==> src/rtl/seq_shifter.sv <==
// Iterative shift/rotate unit: moves the operand one bit position per clock
// until the loaded step count is exhausted, then pulses done for one cycle.
module seq_shifter (
    input  logic        clock,
    input  logic        clear,
    input  logic        start,
    input  logic [2:0]  op,
    input  logic [31:0] a,
    input  logic [31:0] bits,
    output logic        busy,
    output logic        done,
    output logic [31:0] result
);

    localparam logic [1:0] ST_IDLE = 2'd0;
    localparam logic [1:0] ST_RUN  = 2'd1;
    localparam logic [1:0] ST_DONE = 2'd2;

    localparam logic [2:0] OP_SHR  = 3'd0;
    localparam logic [2:0] OP_SHRA = 3'd1;
    localparam logic [2:0] OP_SHL  = 3'd2;
    localparam logic [2:0] OP_ROR  = 3'd3;
    localparam logic [2:0] OP_ROL  = 3'd4;

    logic [1:0]  state_q, state_d;
    logic [31:0] r_q, r_d;
    logic [5:0]  cnt_q, cnt_d;
    logic [2:0]  op_q, op_d;
    logic        busy_q, busy_d;
    logic        done_q, done_d;

    // Shifts saturate at 32 steps; rotates by 32 or more collapse to no steps.
    function automatic logic [5:0] load_count(input logic [2:0] op_i, input logic [31:0] bits_i);
        logic [5:0] cnt;
        case (op_i)
            OP_SHR, OP_SHRA, OP_SHL: cnt = (bits_i > 32'd32) ? 6'd32 : bits_i[5:0];
            OP_ROR, OP_ROL:          cnt = (bits_i < 32'd32) ? {1'b0, bits_i[4:0]} : 6'd0;
            default:                 cnt = 6'd0;
        endcase
        return cnt;
    endfunction

    function automatic logic [31:0] step_one(input logic [2:0] op_i, input logic [31:0] r_i);
        logic [31:0] r;
        case (op_i)
            OP_SHR:  r = {1'b0, r_i[31:1]};
            OP_SHRA: r = {r_i[31], r_i[31:1]};
            OP_SHL:  r = {r_i[30:0], 1'b0};
            OP_ROR:  r = {r_i[0], r_i[31:1]};
            OP_ROL:  r = {r_i[30:0], r_i[31]};
            default: r = r_i;
        endcase
        return r;
    endfunction

    // Next-state, datapath and output decode.
    always_comb begin
        state_d = state_q;
        r_d     = r_q;
        cnt_d   = cnt_q;
        op_d    = op_q;
        case (state_q)
            ST_IDLE, ST_DONE: begin
                if (start) begin
                    r_d     = a;
                    op_d    = op;
                    cnt_d   = load_count(op, bits);
                    state_d = ST_RUN;
                end else begin
                    state_d = ST_IDLE;
                end
            end
            ST_RUN: begin
                if (cnt_q != 6'd0) begin
                    r_d   = step_one(op_q, r_q);
                    cnt_d = cnt_q - 6'd1;
                end else begin
                    state_d = ST_DONE;
                end
            end
            default: begin
                state_d = ST_IDLE;
            end
        endcase
        busy_d = (state_d == ST_RUN);
        done_d = (state_d == ST_DONE);
    end

    // State and working registers with asynchronous clear.
    always_ff @(posedge clock or posedge clear) begin
        if (clear) begin
            state_q <= ST_IDLE;
            r_q     <= 32'h0000_0000;
            cnt_q   <= 6'd0;
            op_q    <= 3'd0;
            busy_q  <= 1'b0;
            done_q  <= 1'b0;
        end else begin
            state_q <= state_d;
            r_q     <= r_d;
            cnt_q   <= cnt_d;
            op_q    <= op_d;
            busy_q  <= busy_d;
            done_q  <= done_d;
        end
    end

    assign busy   = busy_q;
    assign done   = done_q;
    assign result = r_q;

endmodule

==> config.mk <==
export PLATFORM = asap7
export DESIGN_NAME = seq_shifter
export DESIGN_NICKNAME = d
export VERILOG_FILES = /design/src/rtl/seq_shifter.sv
export SDC_FILE = /design/constraint.sdc
export NUM_CORES = 1
export LEC_CHECK = 0
export BUFFER_PORTS_ARGS = -buffer_cell BUFx2_ASAP7_75t_R
export CAP_MARGIN = 40
export CORE_MARGIN = 1
export CORE_UTILIZATION = 30
export CORNER = TC
export DETAILED_ROUTE_END_ITERATION = 6
export GPL_TIMING_DRIVEN = 0
export PLACE_DENSITY = 0.6
export SLEW_MARGIN = 25
export SYNTH_ARGS = -nofsm -noshare
export SYNTH_HDL_FRONTEND = slang
export SYNTH_SLANG_ARGS = --single-unit
==> constraint.sdc <==
# times in ps, capacitances in fF
create_clock -name clock -period 595 [get_ports clock]
set_input_delay 29.75 -clock clock [delete_from_list [all_inputs] [get_ports clock]]
set_output_delay 29.75 -clock clock [all_outputs]
set_load 1 [all_outputs]
* Word level (Yosys, flattened, before mapping)
Index checks and enable logic that the tools add are counted. Widths: inputs -> output; s select.
Storage, ports and cells: flip-flop bits (word level) 45, bits of input ports 70, output and inout port bits 34, word-level logic and storage cells 52
Cells by class: add/sub/neg operators 1, order comparisons 2, equality and inequality tests 17, muxes and demuxes 13, reduce and logical (&&, ||, !) cells 12
Operators by type and width (count):
- $pmux 32 s5 | 1
- $mux 32 | 2
- $pmux 32 s2 | 1
- $gt 32x6->1 const B | 1
- $lt 32x6->1 const B | 1
- $pmux 6 s2 | 2
- $mux 6 | 3
- $eq 3x2->1 const B | 4
- $eq 3x1->1 const B | 2
- $eq 3x3->1 const B | 2
- $logic_not 3->1 | 2
- $ne 2x2->1 const B | 3
- $ne 6x6->1 const B | 1
- $reduce_bool 6->1 | 1
- $sub 6x1->6 const B | 1
- $mux 5 | 1
- $ne 5x5->1 const B | 1
- $reduce_and 5->1 | 1
- $eq 2x1->1 const B | 2
- $eq 2x2->1 const B | 2
- $pmux 2 s2 | 1
- $reduce_and 4->1 | 1
- $reduce_or 2->1 | 2
- $reduce_and 3->1 | 1
- other kinds (6) | 6

* Depth between registers and ports, before layout
Gate-level depths: netlist of run 1.
word-level depth 5, gate-level depth with buffers 6, mapped depth without buffers 5

* Least setup slack after synthesis of run 1
Ideal clock, no wire load.
kind flip-flop to flip-flop, from register cnt_q[0], to register r_q[0] (netlist: result[0]), library setup time 28.0 ps, arrival time 253.4 ps, required time 567.0 ps, slack 313.7 ps, cell stages (with the launch flop) 7, buffers on the path 1, period minus slack after synthesis 281.3 ps, path through DFFASRHQNx1 > AND3x4 > AO211x2 > AO32x1 > BUFx2 > AO221x1 > OAI21x1
Between the ends: cells in the longest elaborated chain, start to end 3
Ends and longest elaborated chain:
- start, declared | line 27 | logic [5:0] cnt_q, cnt_d;
- start signal, assigned | line 101 | cnt_q <= cnt_d;
- $reduce_bool 6->1 | line 74 | if (cnt_q != 6'd0) begin
- $ne 2x2->1 (no source line)
- $reduce_and 4->1 (no source line)
- end signal, assigned | line 100 | r_q <= r_d;
- end, declared | line 26 | logic [31:0] r_q, r_d;
No other way between the ends. A chain may end at the register's enable or synchronous reset.

* Worst setup path after layout of run 1
from register cnt_q[0], to register r_q[16] (netlist: result[16])
The elaborated chain is that of the path after synthesis.

==> results.toml, run 1 <==
[run_status]
status = "complete, no violations"

[power]
leakage_nw = 35.11
ir_worst_vdd_v = 0.002344
swShare = 0.3909
power.share.sequential = 0.231
power.internal_mw = 0.4701
clkPwrFrac = 0.072
powerDensity_nw_per_um2 = 14220
p_comb_frac = 0.697
power.switching_mw = 0.3018

[global_route]
grt_overflow_total = 0
grt_pass1_vias = 3563
grt_use_total = 0.07098
grt_max_degree = 19
grt_pass1_wl_um = 1667

[route]
routedWlPerCell_um = 1.954
ant_nets = 0
routed_wl_um = 1061
dr.pass1.iters = 4
via_per_inst = 6.508
drcViolationCount = 0
via_count = 3534
drtIter0Drc = 104

[finish]
finalNetCount = 529
post-route-util = 0.4141
drive_above_1_share = 0.5054
area_growth_pct = 34.08
num_antenna_cells = 0

[sta]
finalWorstSetupSlack_ps = 289.6
slew_headroom = 0.7487
setup_violations = 0
min_period_ps = 305.4
slew_violations = 0
hold_viol_final = 0
max_freq_mhz = 3275
fin_crit_sh = 0.5132
rsz0062_at_grt = "false"
final.setup.tns_ps = 0
worst_clock_skew_ps = 3.330
worst_pin_slew_ps = 80.41

[place]
dp_hpwl_um = 819.7
pre_cts_slack_ps = 294.3
io_buffers = 103
gp_congestion = 0.5619

[logic_synthesis]
synthFlopType = "DFFASRHQNx1"
synth_async_sr_flop_share = 1.000
synth_seq_cells = 43
synthDistinctLibCells = 27
yosysMostFrequentCell = "AO21x1"
syn_area_um2 = 40.47
synth_commonest_cells = "63 x AO21x1, 43 x DFFASRHQNx1, 38 x INVx1"
synth_area_per_cell_um2 = 0.1367
synth_top_area_share = 0.4027
synthTopCellsByArea = "DFFASRHQNx1 40%, AO21x1 14%, OA22x2 11%, OA211x2 9.2%, BUFx2 4.3%"
synthCells = 296
yosys_warnings = 1
yosysTopAreaCell = "DFFASRHQNx1"
yosysSeqAreaShare = 0.4027

[floorplan]
die_x_um = 13.62
rows = 42
start_util = 0.3089
die_h_um = 13.62
die_area_um2 = 185.4
num_io_pins = 104
coreArea_um2 = 131.0

[clock_network]
cts_tree = "done"
post_cts_resized = 0
cts.clk_slew.worst_paths_ps = 23
h-tree-depth = 2
clk_latency_ps = 57
clockBufferDepth = 2
numCtsBuffers = 5
cts_root_buf = "BUFx4"
cts.sinks = 43

[critical_path]
end_kind = "flip-flop"
cp_max_fo = 10
path_class = "reg2reg"
start_kind = "flip-flop"
cp_data_required_time_ps = 635
cp.arrival_ps = 345

[min_path]
min_path_type = "in2reg"

[job]
drv_cap = 0
path summary, 6_finish.rpt:
path,end,slack [ps],startpoint,cells after the start
hold reg to reg,result[0],60,result[0],1
hold / removal,cnt_q[4],3,bits[4],2
min in group asynchronous,result[7],15,clear,4
setup / recovery,result[16],290,cnt_q[0],6
max in group asynchronous,cnt_q[5],515,clear,5
setup reg to reg,result[16],290,cnt_q[0],6
power by group through the flow:
stage	Clock (mW)	Combinational, mW	Sequential, mW
floorplan	0	0.441	0.179
global placement	0	0.533	0.182
detailed placement	0	0.538	0.181
CTS	0.0563	0.541	0.178
global route	0.0592	0.566	0.181
finish	0.0554	0.538	0.178
routing by layer:
metal  part of all wire  vias to the layer above  track usage  routed length [um]
M7                    0                        -            0                   0
M1                    -                     1369            -                   -
M4                 0.10                       50      0.03083                 110
M6                    0                        0            0                   0
M5                0.053                        0      0.02445                  56
M2                 0.36                     1887       0.1484                 383
M3                 0.48                      228       0.1439                 510
timing repair:
action,CTS,global route
endpoints found under the hold margin,17,1
setup buffers,0,0
hold buffers,8,1
worst max-delay path, stage by stage, from the launching register on:
cell         delay [ps]
DFFASRHQNx1          82
AND3x4               40
AO211x2              28
AO32x1               43
INVx1                25
BUFx2                39
OA22x2               30
sequential cells by signal, indices dropped and copies added, names as in the netlist:
name	count
done	1
busy	1
op_q	3
result	32
cnt_q	6
stage by stage:
| step | power [mW] | cells | area, um^2 | hold slack, ps |
|---|---|---|---|---|
| after CTS | 0.7755 | 542 | 54.19 | 1.517 |
| after global routing | 0.8058 | 543 | 54.27 | 0.8336 |
| after floorplan | 0.6204 | 338 | 42.31 | 40.42 |
| after global placement | 0.7147 | 525 | 52.27 | 61.09 |
| after detailed placement | 0.7194 | 527 | 52.72 | 45.06 |
| final | 0.7719 | 543 | 54.27 | 3.021 |
layout by cell type, fill, tap and decap left out, types with 4 or more instances in the layout:
| cell | count |
|---|---|
| AND2x2 | 4 |
| AO21x1 | 63 |
| AO221x2 | 5 |
| AOI21x1 | 6 |
| BUFx2 | 136 |
| BUFx4 | 5 |
| DFFASRHQNx1 | 43 |
| INVx1 | 37 |
| NAND2x1 | 9 |
| OA211x2 | 32 |
| OA21x2 | 8 |
| OA22x2 | 30 |
| OR3x1 | 5 |
| OR4x1 | 4 |
| OR5x1 | 5 |
| TIEHIx1 | 43 |
cells by family (layout without fill, tap and decap cells):
family                 Yosys count  in the layout  synth area share
flip-flops                      43             43            0.4027
AND/OR/NAND/NOR                 36             36           0.08610
AO/OA/AOI/OAI                  151            151            0.4189
other                            1             43          0.001081
buffers and inverters           64            185           0.08718
XOR/XNOR                         1              1          0.003963
final cells by class:
| type | instances | area, um^2 |
|---|---|---|
| multi-input cells | 188 | 20.60 |
| tie cells | 43 | 1.881 |
| clock buffers | 7 | 0.8894 |
| well taps | 84 | 2.449 |
| repair buffers | 114 | 8.602 |
| inverters | 40 | 1.793 |
| flip-flops and latches | 43 | 16.30 |
| plain buffers | 24 | 1.750 |
| fillers | 708 | 76.78 |
Power figures use the tool's default switching activity.
==> run 2: changes to the inputs <==
PLACE_DENSITY = 0.62   (was 0.6)
clock period = 270 ps   (was 595 ps; I/O delays follow)
==> run 2 against run 1 <==
The flow now finishes with violations (setup timing). Wire length increased by 2.7%. Final cell count increased by 9.6%. Sequential power increased by 120%. Worst setup slack got worse by 290 ps. Clock-buffer cell count unchanged. Sequential cell count unchanged. Non-clock buffer count increased by 51. Register-to-register slack got worse by 290 ps. Clock power increased by 130%. Maximum frequency increased by 13%. Clock skew increased by 0.81 ps. Critical path type unchanged. Largest power group unchanged.
==> results.toml, run 2 (synthesis gave the netlist of run 1 again) <==
[global_route]
grt_pass1_wl_um = 1721
grt_pass1_vias = 3781
grt-busiest-layer = "M3"
grt_util_m4 = 0.02865
grt_overflow_total = 0
grt_use_total = 0.07225
use_m2 = 0.1519
use_m3 = 0.1532
grt_max_degree = 17

[floorplan]
start_util = 0.3089
die_area_um2 = 185.4
rows = 42
num_io_pins = 104
coreArea_um2 = 131.0
die_x_um = 13.62
die_h_um = 13.62

[finish]
num_antenna_cells = 0
drive_above_1_share = 0.5616
layout_common_cells = "170 x BUFx2, 63 x AO21x1, 43 x DFFASRHQNx1, 43 x TIEHIx1, 36 x INVx1"
area_growth_pct = 44.99
instances_no_fill = 595
fill_cells = 736
finalNetCount = 580
final_common_cell = "BUFx2"
largest_register_ffs = 32

[critical_path]
path_class = "reg2reg"
start_kind = "flip-flop"
critPathSlowestCell = "DFFASRHQNx1"
crit_family = "compound AO/OA/AOI/OAI gates"
critPathMaxStageDelay_ps = 66
crit_path_cell_trace = "AND3x4 -> AO211x2 -> AO32x2 -> BUFx6f -> AO221x1 -> OAI21x1"
cp_data_required_time_ps = 309
critPathBufInv = 1
cp.arrival_ps = 310
cp_max_fo = 6
end_kind = "flip-flop"

[route]
routed_wl_um = 1090
drcViolationCount = 0
via_count = 3828
drtIter0Drc = 93
routedWlPerCell_um = 1.832
via_per_inst = 6.434
dr.pass1.iters = 4
ant_nets = 0

[sta]
rsz0062_at_grt = "true"
setup_violations = 1
timing.hold.ws_ps = 2.364
slew_violations = 0
finalWorstSetupSlack_ps = -0.8691
min_period_ps = 270.9
slew_headroom = 0.8108
hold_viol_final = 0
worst_pin_slew_ps = 60.55
max_freq_mhz = 3692
fin_crit_sh = 1.003
worst_clock_skew_ps = 4.142

[clock_network]
clockBufferDepth = 2
cts_root_buf = "BUFx4"
cts.clk_slew.worst_paths_ps = 25
clk_latency_ps = 57
cts_tree = "done"
h-tree-depth = 2
numCtsBuffers = 5
cts.sinks = 43

[power]
finalPower_mw = 1.802
power.internal_mw = 1.108
ir_worst_vdd_v = 0.006181
power.share.sequential = 0.214
power.switching_mw = 0.6935
powerDensity_nw_per_um2 = 30700
p_comb_frac = 0.717
swShare = 0.3849
leakage_nw = 40.01
clkPwrFrac = 0.070

[place]
dp_cells = 527
gp_congestion = 0.5647
io_buffers = 103
dp_hpwl_um = 815.8

[job]
drv_cap = 0

[run_status]
status = "finished with violations"
violations = "setup timing"

[min_path]
min_path_type = "in2reg"
## run 2: cell count changes in the layout (fill, tap and decap cells not counted), sizes merged
cell | previous run | this run
BUF | 145 | 196
INV | 40 | 41
## run 2: repair_timing
action,4_1_cts,5_1_grt
cloned,0,1
endpoints found under the hold margin,52,0
gates resized for setup,7,10
endpoints found under the setup margin,30,31
hold buffers,49,0
setup buffers,4,6
pin swaps,0,6
## run 2: through the flow
stage	area (um^2)	TNS, ps	setup WS, ps	util
floorplan	42.37	-6.442	-6.442	-
global placement	52.33	-605.4	-22.41	0.3993
detailed placement	52.75	-634.5	-24.00	0.4025
CTS	57.80	-27.43	-2.094	0.4410
global route	58.68	-83.51	-6.180	0.4478
finish	58.68	-0.8691	-0.8691	0.4478
## run 2: final timing paths
kind,from,end,slack (ps),cells after the start
worst max-delay path,cnt_q[2],result[0],-0.9,6
worst min-delay path,bits[3],cnt_q[3],2,3
worst max register to register,cnt_q[2],result[0],-0.9,6
worst min register to register,result[0],result[0],61,1
max in group asynchronous,clear,result[5],230,5
min in group asynchronous,clear,cnt_q[1],8,5
## run 2: cell type report
| type | count | area [um^2] | share of cell area |
|---|---|---|---|
| multi-input combinational | 188 | 20.67 | 0.3523 |
| sequential | 43 | 16.30 | 0.2778 |
| timing repair buffer | 165 | 12.45 | 0.2122 |
| tap | 84 | 2.449 | 0.04174 |
| buffer | 24 | 2.158 | 0.03677 |
| tie | 43 | 1.881 | 0.03205 |
| inverter | 40 | 1.823 | 0.03106 |
| clock buffer | 7 | 0.8602 | 0.01466 |
| clock inverter | 1 | 0.08748 | 0.001491 |
## run 2: power by group through the flow
stage / logic, mW / clock network [mW] / registers, mW
4_1_cts: 1.24 / 0.127 / 0.386
6_report: 1.29 / 0.125 / 0.385
3_3_place_gp: 1.18 / 0 / 0.399
3_5_place_dp: 1.19 / 0 / 0.400
5_1_grt: 1.35 / 0.133 / 0.390
2_1_floorplan: 0.980 / 0 / 0.395
## run 2: worst reg2reg max path: cells and delay by family, from the launching register on
kind / cells / stage delay [ps]
buffers and inverters: 1 / 28
and+or+nand+nor: 1 / 37
DFF: 1 / 66
AOI/OAI and AO/OA: 4 / 122
## run 2: metal layers
layer  up-vias  part of all wire  wire length (um)
M3         254              0.49               539
M2        2056              0.36               396
M7           -                 0                 0
M1        1472                 -                 -
M6           0                 0                 0
M4          46              0.11               115
M5           0             0.035                38
==> run 3: changes to the inputs <==
CELL_PAD_IN_SITES_DETAIL_PLACEMENT = 0   (was default)
CELL_PAD_IN_SITES_GLOBAL_PLACEMENT = 1   (was default)
PLACE_DENSITY = 0.74   (was 0.62)
==> run 3 against run 2 <==
The run still ends with setup timing unresolved. Critical path depth unchanged. Global-route usage rose by 0.15 points. Utilization fell by 0.17 points. Sequential cell count stayed put. Worst hold slack better by 1.4 ps. Sequential share of layout area up 0.10 points. Combinational power is essentially flat. Clock-buffer cell count is 1 higher. Die area unchanged. Critical path type unchanged. Maximum frequency fell by 0.49%. Via count fell by 3.2%. Largest power group unchanged. Total power decreased by 0.17%.
==> results.toml, run 3 (synthesis gave the netlist of run 1 again) <==
[place]
pre_cts_slack_ps = -23.96
dp_cells = 526
gp_congestion = 0.5434
io_buffers = 103
dp_hpwl_um = 798.1
place_area_um2 = 52.66

[clock_network]
numCtsBuffers = 5
h-tree-depth = 2
cts.clk_slew.worst_paths_ps = 25
cts_tree = "done"
cts.sinks = 43
clk_latency_ps = 58
cts_root_buf = "BUFx4"
clockBufferDepth = 2

[power]
leakage_nw = 39.76
power.internal_mw = 1.109
finalPower_mw = 1.799
swShare = 0.3833
ir_worst_vdd_v = 0.005647
power.switching_mw = 0.6896
powerDensity_nw_per_um2 = 30770
p_comb_frac = 0.717
clkPwrFrac = 0.069
power.share.sequential = 0.214

[sta]
rsz0062_at_grt = "true"
slew_violations = 0
timing.hold.ws_ps = 3.764
fin_crit_sh = 1.008
worst_pin_slew_ps = 101.1
final.setup.tns_ps = -2.461
finalWorstSetupSlack_ps = -2.212
worst_clock_skew_ps = 3.359
max_freq_mhz = 3674
slew_headroom = 0.6842
min_period_ps = 272.2
setup_violations = 2
hold_viol_final = 0

[floorplan]
coreArea_um2 = 131.0
die_x_um = 13.62
start_util = 0.3089
num_io_pins = 104
die_area_um2 = 185.4
die_h_um = 13.62
rows = 42

[route]
via_count = 3705
via_per_inst = 6.248
drtIter0Drc = 82
routed_wl_um = 1097
drcViolationCount = 0
dr.pass1.iters = 4
routedWlPerCell_um = 1.850
ant_nets = 0

[finish]
design_area_um2 = 58.47
largest_register_ffs = 32
layout_common_cells = "171 x BUFx2, 63 x AO21x1, 43 x DFFASRHQNx1, 43 x TIEHIx1, 36 x INVx1"
multi_input_area_um2 = 20.62
fill_cells = 718
post-route-util = 0.4462
final_common_cell = "BUFx2"
area_growth_pct = 44.45
drive_above_1_share = 0.5580
instances_no_fill = 593
num_antenna_cells = 0
regArea_um2 = 16.30
finalNetCount = 578

[critical_path]
start_kind = "flip-flop"
path_class = "reg2reg"
cp.arrival_ps = 311
cp_max_fo = 6
cp_data_required_time_ps = 309
end_kind = "flip-flop"

[global_route]
grt_max_degree = 24
grt_pass1_vias = 3754
grt_use_total = 0.07371
grt_pass1_wl_um = 1735
grt_overflow_total = 0

[job]
drv_cap = 0

[run_status]
violations = "setup timing"
status = "finished with violations"

[min_path]
min_path_type = "in2reg"
run 3: layout make-up:
cell class	count	share of cell area
tie cells	43	0.03217
flip-flops and latches	43	0.2788
well taps	84	0.04190
multi-input cells	188	0.3526
clock buffers	8	0.01596
inverters	40	0.03117
repair buffers	163	0.2100
plain buffers	24	0.03741
run 3: power groups by stage:
stage | combinational (mW) | clock, mW | sequential (mW)
after floorplan | 0.980 | 0 | 0.395
after global placement | 1.18 | 0 | 0.400
after detailed placement | 1.19 | 0 | 0.400
after CTS | 1.28 | 0.127 | 0.387
after global routing | 1.35 | 0.133 | 0.390
final | 1.29 | 0.125 | 0.385
run 3: path summary, 6_finish.rpt:
path,slack (ps),startpoint,cells after the start,end
worst max-delay path,-2,cnt_q[0],6,result[0]
worst min-delay path,4,bits[4],3,cnt_q[4]
worst max register to register,-2,cnt_q[0],6,result[0]
worst min register to register,61,result[0],1,result[0]
max in group asynchronous,191,clear,5,result[26]
min in group asynchronous,6,clear,4,result[15]
run 3: routing by layer:
metal  vias up  routed length, um  track usage
M7           -                  0            0
M6           0                  0            0
M5           0                 45      0.02217
M4          49                 95      0.02930
M3         208                530       0.1510
M2        1980                425       0.1575
M1        1468                  -            -
run 3: critical path, cell delays in order (launching register included):
cell and delay, ps:
DFFASRHQNx1 67, AND3x4 37, AO211x2 25, AO32x2 52
BUFx6f 28, AO221x1 34, OAI21x1 9
run 3: repair_timing:
item,4_1_cts,5_1_grt
gates resized for setup,18,0
setup buffers,6,3
pin swaps,3,5
endpoints found under the hold margin,60,0
hold buffers,49,0
gates cloned,1,0
endpoints found under the setup margin,30,30
